## config.mk

```make
export PLATFORM = asap7
export DESIGN_NAME = imem_prefetch_unit
export DESIGN_NICKNAME = d
export VERILOG_FILES = /design/src/rtl/imem_prefetch_unit_pkg.sv /design/src/rtl/fetch_fifo.sv /design/src/rtl/imem_prefetch_unit.sv
export SDC_FILE = /design/constraint.sdc
export NUM_CORES = 1
export LEC_CHECK = 0
export BUFFER_PORTS_ARGS = -buffer_cell BUFx2_ASAP7_75t_R
export CAP_MARGIN = 10
export CORE_ASPECT_RATIO = 0.75
export CORE_MARGIN = 1
export CORE_UTILIZATION = 45
export CORNER = TC
export DETAILED_ROUTE_END_ITERATION = 10
export PLACE_DENSITY_LB_ADDON = 0.1
export SLEW_MARGIN = 10
export SYNTH_ARGS = -nofsm -noshare
export SYNTH_HDL_FRONTEND = slang
export SYNTH_SLANG_ARGS = --single-unit
```

## constraint.sdc

```tcl
# times in ps, capacitances in fF
create_clock -name clk -period 420 [get_ports clk]
set_input_delay 126 -clock clk [delete_from_list [all_inputs] [get_ports clk]]
set_output_delay 126 -clock clk [all_outputs]
set_load 0.5 [all_outputs]
```

## src/rtl/imem_prefetch_unit_pkg.sv

```systemverilog
// Shared CPU definitions: opcode map, fetch FSM encoding and prefetch unit defaults.
package imem_prefetch_unit_pkg;

  typedef enum logic [3:0] {
    OpAdd    = 4'h0,
    OpSub    = 4'h1,
    OpAnd    = 4'h2,
    OpOr     = 4'h3,
    OpXor    = 4'h4,
    OpLoad   = 4'h5,
    OpStore  = 4'h6,
    OpBranch = 4'h7,
    OpJump   = 4'h8,
    OpHalt   = 4'hF
  } opcode_e;

  typedef enum logic [1:0] {
    StRun    = 2'd0,
    StDrain  = 2'd1,
    StHalted = 2'd2
  } fetch_state_e;

  localparam logic [15:0] DefaultResetPc        = 16'h0000;
  localparam int unsigned DefaultFifoDepth      = 4;
  localparam int unsigned DefaultMaxOutstanding = 2;

  function automatic logic [3:0] instr_opcode(input logic [15:0] instr);
    return instr[15:12];
  endfunction

endpackage

```

## src/rtl/fetch_fifo.sv

```systemverilog
// Small synchronous FIFO with flush and occupancy count; head is visible combinationally.
module fetch_fifo #(
  parameter int unsigned Width = 16,
  parameter int unsigned Depth = 4
) (
  input  logic                         clk,
  input  logic                         rst,
  input  logic                         push,
  input  logic [Width-1:0]             wdata,
  input  logic                         pop,
  input  logic                         flush,
  output logic [Width-1:0]             rdata,
  output logic [$clog2(Depth+1)-1:0]   count
);

  localparam int unsigned PtrW = (Depth > 1) ? $clog2(Depth) : 1;
  localparam int unsigned CntW = $clog2(Depth + 1);

  logic [Width-1:0] mem_q [Depth];
  logic [PtrW-1:0]  rd_ptr_q, wr_ptr_q;
  logic [CntW-1:0]  count_q;
  logic             push_ok, pop_ok;

  function automatic logic [PtrW-1:0] ptr_next(input logic [PtrW-1:0] ptr);
    if (32'(ptr) == Depth - 1) return '0;
    return ptr + PtrW'(1);
  endfunction

  // A push into a full FIFO is only accepted when a pop frees the slot in the same cycle.
  assign pop_ok  = pop && (count_q != '0);
  assign push_ok = push && ((count_q != CntW'(Depth)) || pop_ok);

  always_ff @(posedge clk or negedge rst) begin
    if (!rst) begin
      rd_ptr_q <= '0;
      wr_ptr_q <= '0;
      count_q  <= '0;
    end else if (flush) begin
      rd_ptr_q <= '0;
      wr_ptr_q <= '0;
      count_q  <= '0;
    end else begin
      if (push_ok) wr_ptr_q <= ptr_next(wr_ptr_q);
      if (pop_ok)  rd_ptr_q <= ptr_next(rd_ptr_q);
      count_q <= count_q + CntW'(push_ok) - CntW'(pop_ok);
    end
  end

  always_ff @(posedge clk) begin
    if (push_ok && !flush) mem_q[wr_ptr_q] <= wdata;
  end

  assign rdata = mem_q[rd_ptr_q];
  assign count = count_q;

endmodule

```

## src/rtl/imem_prefetch_unit.sv

```systemverilog
// Instruction prefetcher: credit-limited imem requests, in-order {pc,instr} queue to IF/ID,
// redirect drain of stale responses and a sticky halt.
module imem_prefetch_unit
  import imem_prefetch_unit_pkg::*;
#(
  parameter int unsigned FIFO_DEPTH      = DefaultFifoDepth,
  parameter int unsigned MAX_OUTSTANDING = DefaultMaxOutstanding,
  parameter logic [15:0] RESET_PC        = DefaultResetPc
) (
  input  logic        clk,
  input  logic        rst,
  input  logic        redirect,
  input  logic [15:0] redirect_pc,
  input  logic        halt,
  output logic        imem_req,
  output logic [15:0] imem_addr,
  input  logic        imem_gnt,
  input  logic        imem_rvalid,
  input  logic [15:0] imem_rdata,
  output logic        out_valid,
  output logic [15:0] out_pc,
  output logic [15:0] out_instr,
  input  logic        out_ready
);

  localparam int unsigned FifoCntW = $clog2(FIFO_DEPTH + 1);
  localparam int unsigned AqCntW   = $clog2(MAX_OUTSTANDING + 1);

  fetch_state_e      state_q, state_d;
  logic [15:0]       fetch_pc_q, fetch_pc_d;
  logic [AqCntW-1:0] drop_cnt_q, drop_cnt_d;

  logic [FifoCntW-1:0] fifo_count;
  logic [AqCntW-1:0]   aq_count;
  logic [31:0]         fifo_head;
  logic [15:0]         aq_head;

  logic in_run, grant, retire, flush, aq_push, aq_pop, fifo_pop;

  // Outstanding requests are exactly the entries of the address queue.
  always_comb begin
    in_run   = (state_q == StRun);
    grant    = imem_req && imem_gnt;
    retire   = imem_rvalid && (aq_count != '0);
    flush    = halt || (in_run && redirect);
    aq_push  = grant && !flush;
    aq_pop   = retire && in_run && !flush;
    fifo_pop = out_valid && out_ready && !flush;
  end

  fetch_fifo #(
    .Width (32),
    .Depth (FIFO_DEPTH)
  ) u_data_fifo (
    .clk   (clk),
    .rst   (rst),
    .push  (aq_pop),
    .wdata ({aq_head, imem_rdata}),
    .pop   (fifo_pop),
    .flush (flush),
    .rdata (fifo_head),
    .count (fifo_count)
  );

  fetch_fifo #(
    .Width (16),
    .Depth (MAX_OUTSTANDING)
  ) u_addr_queue (
    .clk   (clk),
    .rst   (rst),
    .push  (aq_push),
    .wdata (fetch_pc_q),
    .pop   (aq_pop),
    .flush (flush),
    .rdata (aq_head),
    .count (aq_count)
  );

  always_ff @(posedge clk or negedge rst) begin
    if (!rst) begin
      state_q    <= StRun;
      fetch_pc_q <= RESET_PC;
      drop_cnt_q <= '0;
    end else begin
      state_q    <= state_d;
      fetch_pc_q <= fetch_pc_d;
      drop_cnt_q <= drop_cnt_d;
    end
  end

  always_comb begin
    fetch_pc_d = fetch_pc_q;
    drop_cnt_d = drop_cnt_q;
    unique case (state_q)
      StRun: begin
        if (halt) begin
          drop_cnt_d = '0;
        end else if (redirect) begin
          // Count a request granted this cycle, minus a response retiring this cycle.
          fetch_pc_d = redirect_pc;
          drop_cnt_d = aq_count + AqCntW'(grant) - AqCntW'(retire);
        end else if (grant) begin
          fetch_pc_d = fetch_pc_q + 16'd1;
        end
      end
      StDrain: begin
        if (halt) begin
          drop_cnt_d = '0;
        end else begin
          if (redirect) fetch_pc_d = redirect_pc;
          if (imem_rvalid && (drop_cnt_q != '0)) drop_cnt_d = drop_cnt_q - AqCntW'(1);
        end
      end
      default: ;
    endcase
  end

  always_comb begin
    state_d = state_q;
    unique case (state_q)
      StRun: begin
        if (halt) state_d = StHalted;
        else if (redirect && (drop_cnt_d != '0)) state_d = StDrain;
      end
      StDrain: begin
        if (halt) state_d = StHalted;
        else if (drop_cnt_d == '0) state_d = StRun;
      end
      StHalted: state_d = StHalted;
      default:  state_d = StRun;
    endcase
  end

  always_comb begin
    imem_req  = rst && in_run &&
                ((32'(fifo_count) + 32'(aq_count)) < FIFO_DEPTH) &&
                (32'(aq_count) < MAX_OUTSTANDING);
    imem_addr = fetch_pc_q;
    out_valid = rst && in_run && (fifo_count != '0);
    out_pc    = out_valid ? fifo_head[31:16] : 16'h0000;
    out_instr = out_valid ? fifo_head[15:0] : 16'h0000;
  end

endmodule

```

==> results of run 1 <==
## cells in the mapped netlist
cell,n,share of area [%]
AND2x2,44,2.7
AND3x1,15,0.90
AND4x1,50,3.5
AND5x2,1,0.20
AO211x2,1,0.16
AO21x1,38,2.3
AO221x1,1,0.10
AO22x1,3,0.27
AO31x2,1,0.16
AO32x1,2,0.16
AOI211x1,1,0.12
AOI21x1,69,5.5
AOI22x1,8,0.80
BUFx12f,7,1.3
BUFx2,79,4.0
BUFx3,10,0.60
BUFx4f,1,0.080
BUFx6f,12,1.2
DFFASRHQNx1,31,8.1
DFFHQNx1,160,32
FAx1,1,0.14
INVx1,116,3.5
NAND2x1,69,4.2
NAND3x1,1,0.11
NOR2x1,6,0.36
NOR3x1,1,0.11
OA211x2,65,5.2
OA21x2,65,4.6
OA22x2,1,0.10
OAI21x1,79,6.3
OAI22x1,15,1.5
OR2x2,19,1.1
OR3x1,16,0.96
OR4x1,91,6.4
OR5x1,3,0.24
TIEHIx1,1,0.030
XNOR2x2,8,0.88
## worst paths after layout
kind / startpoint / slack, ps / endpoint / cells past startpoint
min in group asynchronous: rst / 58 / u_addr_queue.count[1] / 2
max in group asynchronous: rst / 311 / imem_addr[3] / 2
worst max register to register: state_q[0] / 44 / u_data_fifo.wr_ptr_q[0] / 9
worst min-delay path: u_data_fifo.mem_q[3][4] / 51 / u_data_fifo.mem_q[3][4] / 1
worst max-delay path: u_data_fifo.rd_ptr_q[0] / -16 / out_instr[14] / 6
worst min register to register: u_data_fifo.mem_q[3][4] / 51 / u_data_fifo.mem_q[3][4] / 1
## metrics by stage
stage | worst slack [ps] | total power [mW] | hold WS, ps | instances
after detailed placement | -0.174 | 0.948 | 51.6 | 1269
after global placement | 4.47 | 0.948 | 51.2 | 1269
after global routing | -27.6 | 1.41 | 52.4 | 1309
final | -15.8 | 1.37 | 51.0 | 1309
after CTS | -12.8 | 1.38 | 51.6 | 1309
after floorplan | -27.9 | 0.882 | 50.2 | 1121
## layout by cell type (no fill, tap or decap), types with 6 or more instances in the layout
master	count
AND2x2	44
AND3x1	14
AND4x1	50
AO21x1	38
AOI21x1	69
AOI22x1	8
BUFx10	20
BUFx2	89
BUFx3	40
BUFx6f	17
DFFASRHQNx1	31
DFFHQNx1	160
INVx1	116
NAND2x1	68
NOR2x1	6
OA211x2	65
OA21x2	65
OAI21x1	79
OAI22x1	15
OR2x2	19
OR3x1	16
OR4x1	91
TIEHIx1	31
XNOR2x2	8
## area by class of cell
cell class	count	area share, %
multi-input cells	674	45.0
flip-flops and latches	191	36.8
repair buffers	151	8.50
inverters	116	3.20
clock buffers	24	2.90
well taps	114	2.09
tie cells	31	0.854
clock inverters	8	0.634
## power by group
group          switching (mW)  internal [mW]  total, mW  leakage (nW)
Combinational           0.116          0.134      0.250           115
Sequential             0.0657          0.614      0.680          39.4
Clock                   0.209          0.235      0.444          7.79
## sequential cells by signal (all words and copies together) (netlist names)
signal                 count
drop_cnt_q                 2
imem_addr                 16
state_q                    2
u_addr_queue.count         2
u_addr_queue.mem_q        32
u_addr_queue.rd_ptr_q      1
u_addr_queue.wr_ptr_q      1
u_data_fifo.count          3
u_data_fifo.mem_q        128
u_data_fifo.rd_ptr_q       2
u_data_fifo.wr_ptr_q       2
## cells by family (layout without fill, tap and decap cells)
group / after synthesis / after routing / synth area share, %
AOI/OAI and AO/OA: 349 / 349 / 27.4
xor gates and xnor gates: 8 / 8 / 0.884
adders and majority gates: 1 / 1 / 0.141
buffers and inverters: 225 / 299 / 10.6
DFF: 191 / 191 / 40.2
other: 1 / 31 / 0.0301
and+or+nand+nor: 316 / 316 / 20.8
## repair_timing
item,4_1_cts,5_1_grt
cloned,2,0
resized for setup,12,4
setup endpoints to repair,33,32
pin swaps,0,0
hold endpoints to repair,0,0
setup buffers,6,0
## routing by layer
layer  wire (um)  global-route usage, %
M6             0                      0
M2          1460                   26.2
M4           224                   2.29
M7             0                      0
M5            60                   1.74
M3          1460                   18.3
==> impl_metrics.xml, run 1 <==
<?xml version="1.0" encoding="UTF-8"?>
<metrics>
  <group name="timing">
    <metric name="transition_time_at_the_pin_with_the_least_slew_margin" unit="ps">190</metric>
    <metric name="period_minus_slack" unit="ps">436</metric>
    <metric name="max_slew_margin" unit="%">40.7</metric>
    <metric name="grt_setup_unrepaired" unit="">yes</metric>
    <metric name="finalHoldViolations" unit="">0</metric>
    <metric name="final_setup_violation_count" unit="">32</metric>
    <metric name="worst_clock_skew" unit="ps">6.25</metric>
    <metric name="totalNegativeSetupSlack" unit="ps">-334</metric>
    <metric name="setup_ws" unit="ps">-15.8</metric>
    <metric name="finalMaxSlewViolations" unit="">0</metric>
    <metric name="max_freq" unit="GHz">2.29</metric>
    <metric name="fin_crit_sh" unit="%">104</metric>
  </group>
  <group name="power">
    <metric name="static-leakage-power" unit="nW">162</metric>
    <metric name="power-per-cell-area" unit="mW/mm2">8650</metric>
    <metric name="vdd_ir_drop_max" unit="V">0.00286</metric>
  </group>
  <group name="clock_tree">
    <metric name="cts-hold-fix-buffers" unit="">0</metric>
    <metric name="cts_tree" unit="">done</metric>
    <metric name="clock_path_buffers" unit="">2</metric>
    <metric name="cts.htree.levels" unit="">4</metric>
    <metric name="tritoncts.num_buffers" unit="">17</metric>
    <metric name="clock-root-buffer" unit="">BUFx4</metric>
    <metric name="cts.sinks" unit="">191</metric>
    <metric name="path_clk_slew" unit="ps">19</metric>
    <metric name="clk-insertion-delay-late" unit="ps">87</metric>
  </group>
  <group name="layout">
    <metric name="nFillCells" unit="">1687</metric>
    <metric name="num_antenna_cells" unit="">0</metric>
    <metric name="areaGrowthSynthToFinish" unit="%">9.36</metric>
    <metric name="design.final.nets" unit="">1222</metric>
    <metric name="multi_input_comb_area" unit="um2">71.5</metric>
    <metric name="postLayoutCellArea" unit="um2">159</metric>
    <metric name="final_layout_size_suffix_gt1_share" unit="%">32.6</metric>
    <metric name="reg_area" unit="um2">58.4</metric>
    <metric name="final_core_utilization" unit="%">49.9</metric>
  </group>
  <group name="global_route">
    <metric name="first_global_vias" unit="">9453</metric>
    <metric name="maximum_number_of_pins_on_one_net_before_global_route_repair" unit="">88</metric>
    <metric name="grt_pass1_wl" unit="um">5030</metric>
    <metric name="grt-ovfl-total" unit="">0</metric>
    <metric name="groute.usage.overall" unit="%">9.89</metric>
  </group>
  <group name="logic_synthesis">
    <metric name="synth_cells" unit="">1091</metric>
    <metric name="post_synth_instance_area" unit="um2">145</metric>
    <metric name="seq_area_frac_synth" unit="%">40.2</metric>
    <metric name="synthesis.area_per_instance" unit="um2">0.133</metric>
    <metric name="ys_warn_count" unit="">1</metric>
    <metric name="netlist-cell-type-count" unit="">37</metric>
    <metric name="count_of_state_elements_after_synthesis" unit="">191</metric>
  </group>
  <group name="route">
    <metric name="vias" unit="">10300</metric>
    <metric name="post-route-drc-count" unit="">0</metric>
    <metric name="detail_route.first_pass.iterations" unit="">4</metric>
    <metric name="drt-total-wl" unit="um">3210</metric>
    <metric name="routed_via_density" unit="">7.86</metric>
    <metric name="detail-route-antenna-nets" unit="">0</metric>
    <metric name="avgRoutedWirePerCell" unit="um">2.45</metric>
    <metric name="drtIter0Drc" unit="">226</metric>
  </group>
  <group name="floorplanning">
    <metric name="core.rowCount" unit="">57</metric>
    <metric name="design.core.area" unit="um2">318</metric>
    <metric name="chipWidth" unit="um">22.7</metric>
    <metric name="start_util" unit="%">45.6</metric>
    <metric name="top_level_port_count" unit="">89</metric>
    <metric name="chipHeight" unit="um">17.6</metric>
    <metric name="die_area" unit="um2">399</metric>
  </group>
  <group name="worst_setup_path">
    <metric name="critical_path.startpoint_type" unit="">flop</metric>
    <metric name="cp_slowest_cell" unit="">DFFASRHQNx1</metric>
    <metric name="buffer_and_inverter_count_on_the_worst_path" unit="">3</metric>
    <metric name="delay_contributed_by_the_slowest_stage_of_the_critical_path" unit="ps">60</metric>
    <metric name="critical_path.max_fanout" unit="">24</metric>
    <metric name="worstSetupEndpointType" unit="">primary output</metric>
    <metric name="cp_data_arrival_time" unit="ps">310</metric>
    <metric name="cp_data_required_time" unit="ps">294</metric>
    <metric name="worst_path_cell_chain" unit="">BUFx6f, BUFx16f, NAND2x1, OA211x2, OA21x2, BUFx2</metric>
    <metric name="path_class" unit="">reg2out</metric>
    <metric name="cp_top_family" unit="">buffers and inverters</metric>
  </group>
  <group name="placement">
    <metric name="placement.cell_area" unit="um2">152</metric>
    <metric name="place.port_buffers" unit="">88</metric>
    <metric name="detailed_place_hpwl" unit="um">2100</metric>
    <metric name="gp_congestion" unit="">0.544</metric>
  </group>
  <group name="run">
    <metric name="max_cap_viol_count" unit="">0</metric>
  </group>
  <group name="status">
    <metric name="failed_checks" unit="">setup timing</metric>
    <metric name="outcome" unit="">finished with violations</metric>
  </group>
  <group name="min_path">
    <metric name="worstHoldPathType" unit="">reg2reg</metric>
  </group>
</metrics>
Note: power is estimated with default switching activity, not from simulation.
==> run 2, diff against run 1 <==
==> constraint.sdc (replaced) <==
# times in ps, capacitances in fF
create_clock -name clk -period 410 [get_ports clk]
set_input_delay 123 -clock clk [delete_from_list [all_inputs] [get_ports clk]]
set_output_delay 123 -clock clk [all_outputs]
set_load 0.5 [all_outputs]
==> impl_metrics.xml, run 2 (synthesis results as in run 1) <==
<?xml version="1.0" encoding="UTF-8"?>
<metrics>
  <group name="min_path">
    <metric name="whs_path_depth" unit="">1</metric>
    <metric name="worstHoldPathType" unit="">reg2reg</metric>
  </group>
  <group name="worst_setup_path">
    <metric name="worstSetupEndpointType" unit="">primary output</metric>
    <metric name="ff2ff_path_depth" unit="">9</metric>
    <metric name="critical_path.startpoint_type" unit="">flop</metric>
    <metric name="cp_data_required_time" unit="ps">287</metric>
    <metric name="cp_top_family" unit="">buffers and inverters</metric>
    <metric name="path_class" unit="">reg2out</metric>
    <metric name="buffer_and_inverter_count_on_the_worst_path" unit="">3</metric>
    <metric name="cp_data_arrival_time" unit="ps">307</metric>
    <metric name="worst-path-stages" unit="">6</metric>
    <metric name="worst_path_cell_chain" unit="">BUFx6f, BUFx16f, NAND2x1, OA211x2, OA21x2, BUFx2</metric>
    <metric name="cp_slowest_cell" unit="">DFFASRHQNx1</metric>
    <metric name="critical_path.max_fanout" unit="">21</metric>
    <metric name="delay_contributed_by_the_slowest_stage_of_the_critical_path" unit="ps">59</metric>
  </group>
  <group name="timing">
    <metric name="fin_crit_sh" unit="%">105</metric>
    <metric name="max_slew_margin" unit="%">11.6</metric>
    <metric name="finalHoldViolations" unit="">0</metric>
    <metric name="grt_setup_unrepaired" unit="">yes</metric>
    <metric name="finalMaxSlewViolations" unit="">0</metric>
    <metric name="worst_clock_skew" unit="ps">5.81</metric>
    <metric name="fin_hold_ws" unit="ps">51.3</metric>
    <metric name="final_setup_violation_count" unit="">32</metric>
    <metric name="period_minus_slack" unit="ps">430</metric>
    <metric name="setup_ws" unit="ps">-20.2</metric>
    <metric name="max_freq" unit="GHz">2.32</metric>
    <metric name="transition_time_at_the_pin_with_the_least_slew_margin" unit="ps">283</metric>
  </group>
  <group name="status">
    <metric name="outcome" unit="">finished with violations</metric>
    <metric name="failed_checks" unit="">setup timing</metric>
  </group>
  <group name="route">
    <metric name="drtIter0Drc" unit="">221</metric>
    <metric name="detail_route.first_pass.iterations" unit="">3</metric>
    <metric name="detail-route-antenna-nets" unit="">0</metric>
    <metric name="routed_via_density" unit="">7.99</metric>
    <metric name="vias" unit="">10400</metric>
    <metric name="drt-total-wl" unit="um">3270</metric>
    <metric name="post-route-drc-count" unit="">0</metric>
    <metric name="avgRoutedWirePerCell" unit="um">2.50</metric>
  </group>
  <group name="placement">
    <metric name="place.port_buffers" unit="">88</metric>
    <metric name="gp_congestion" unit="">0.541</metric>
    <metric name="detailed_place_hpwl" unit="um">2130</metric>
    <metric name="pre_cts_ws" unit="ps">-5.13</metric>
  </group>
  <group name="power">
    <metric name="p_comb_share" unit="%">17.5</metric>
    <metric name="internal_power" unit="mW">1.07</metric>
    <metric name="share_clk_of_total_power" unit="%">34.8</metric>
    <metric name="power.net_switching" unit="uW">392</metric>
    <metric name="net_switching_share_of_the_total_power" unit="%">26.8</metric>
    <metric name="static-leakage-power" unit="nW">164</metric>
    <metric name="p_seq_share" unit="%">47.7</metric>
    <metric name="vdd_ir_drop_max" unit="V">0.00332</metric>
    <metric name="power-per-cell-area" unit="mW/mm2">9140</metric>
  </group>
  <group name="layout">
    <metric name="layout_common_cells" unit="">160 x DFFHQNx1, 115 x INVx1, 91 x OR4x1</metric>
    <metric name="final_core_utilization" unit="%">50.2</metric>
    <metric name="design.final.nets" unit="">1220</metric>
    <metric name="largest_register_ffs" unit="">128</metric>
    <metric name="final_layout_size_suffix_gt1_share" unit="%">32.7</metric>
    <metric name="num_antenna_cells" unit="">0</metric>
    <metric name="areaGrowthSynthToFinish" unit="%">10.1</metric>
    <metric name="final_common_cell" unit="">DFFHQNx1</metric>
    <metric name="registers.top_by_ff_count" unit="">u_data_fifo.mem_q</metric>
  </group>
  <group name="run">
    <metric name="max_cap_viol_count" unit="">0</metric>
  </group>
  <group name="global_route">
    <metric name="grt_pass1_wl" unit="um">5000</metric>
    <metric name="first_global_vias" unit="">9299</metric>
    <metric name="maximum_number_of_pins_on_one_net_before_global_route_repair" unit="">99</metric>
    <metric name="grt-ovfl-total" unit="">0</metric>
    <metric name="groute.usage.overall" unit="%">9.96</metric>
  </group>
  <group name="clock_tree">
    <metric name="path_clk_slew" unit="ps">17</metric>
    <metric name="clk-insertion-delay-late" unit="ps">88</metric>
    <metric name="clock-root-buffer" unit="">BUFx4</metric>
    <metric name="cts.sinks" unit="">191</metric>
    <metric name="cts-hold-fix-buffers" unit="">0</metric>
    <metric name="clock_path_buffers" unit="">2</metric>
    <metric name="cts_tree" unit="">done</metric>
    <metric name="cts.htree.levels" unit="">4</metric>
    <metric name="tritoncts.num_buffers" unit="">17</metric>
  </group>
  <group name="floorplanning">
    <metric name="design.core.area" unit="um2">318</metric>
    <metric name="start_util" unit="%">45.6</metric>
    <metric name="chipHeight" unit="um">17.6</metric>
    <metric name="die_area" unit="um2">399</metric>
    <metric name="top_level_port_count" unit="">89</metric>
    <metric name="core.rowCount" unit="">57</metric>
    <metric name="chipWidth" unit="um">22.7</metric>
  </group>
</metrics>
## run 2: cell types whose count changed in the layout (fill, tap and decap cells not counted), sizes merged
cell	previous run	this run
INV	123	118
BUF	175	178
## run 2: through the flow
stage	cells	setup TNS, ps	instance area (um2)	power [mW]
6_report	1307	-538	160	1.46
5_1_grt	1307	-987	160	1.50
4_1_cts	1307	-575	160	1.47
3_5_place_dp	1267	-5.13	152	0.971
3_3_place_gp	1267	0	152	0.971
2_1_floorplan	1121	-34.9	147	0.904
## run 2: power groups by stage
stage	registers (mW)	logic, mW	clock network (mW)
final	0.697	0.256	0.508
after floorplan	0.699	0.205	0
after CTS	0.698	0.258	0.513
after global placement	0.718	0.253	0
after global routing	0.702	0.269	0.530
after detailed placement	0.718	0.253	0
## run 2: final timing paths
path	from	endpoint	slack, ps
min reg2reg	u_data_fifo.mem_q[1][25]	u_data_fifo.mem_q[1][25]	51
max reg2reg	state_q[0]	u_data_fifo.count[2]	42
max in group asynchronous	rst	imem_addr[2]	302
min	u_data_fifo.mem_q[1][25]	u_data_fifo.mem_q[1][25]	51
max	u_data_fifo.rd_ptr_q[0]	out_pc[7]	-20
min in group asynchronous	rst	u_addr_queue.count[1]	54
## run 2: layout make-up
type,count,area [um2]
inverters,116,5.09
multi-input cells,674,71.6
flip-flops and latches,191,58.4
fillers,1723,158
repair buffers,149,13.7
clock buffers,29,5.95
clock inverters,3,0.467
tie cells,31,1.36
well taps,114,3.32
## run 2: layer usage
metal  routed length [um]  up-vias  GRT usage (%)  share of wire (%)
M7                      0        -              0                  0
M4                    253       90           2.45                7.7
M1                      -     3981              -                  -
M3                   1480      516           17.9                 45
M5                     70        0           2.01                2.1
M2                   1460     5857           26.6                 45
M6                      0        0              0                  0
## run 2: timing repair
item	in CTS	in global routing
resized for setup	22	4
endpoints found under the setup margin	33	32
endpoints found under the hold margin	0	0
gates cloned	2	0
setup buffers	6	0
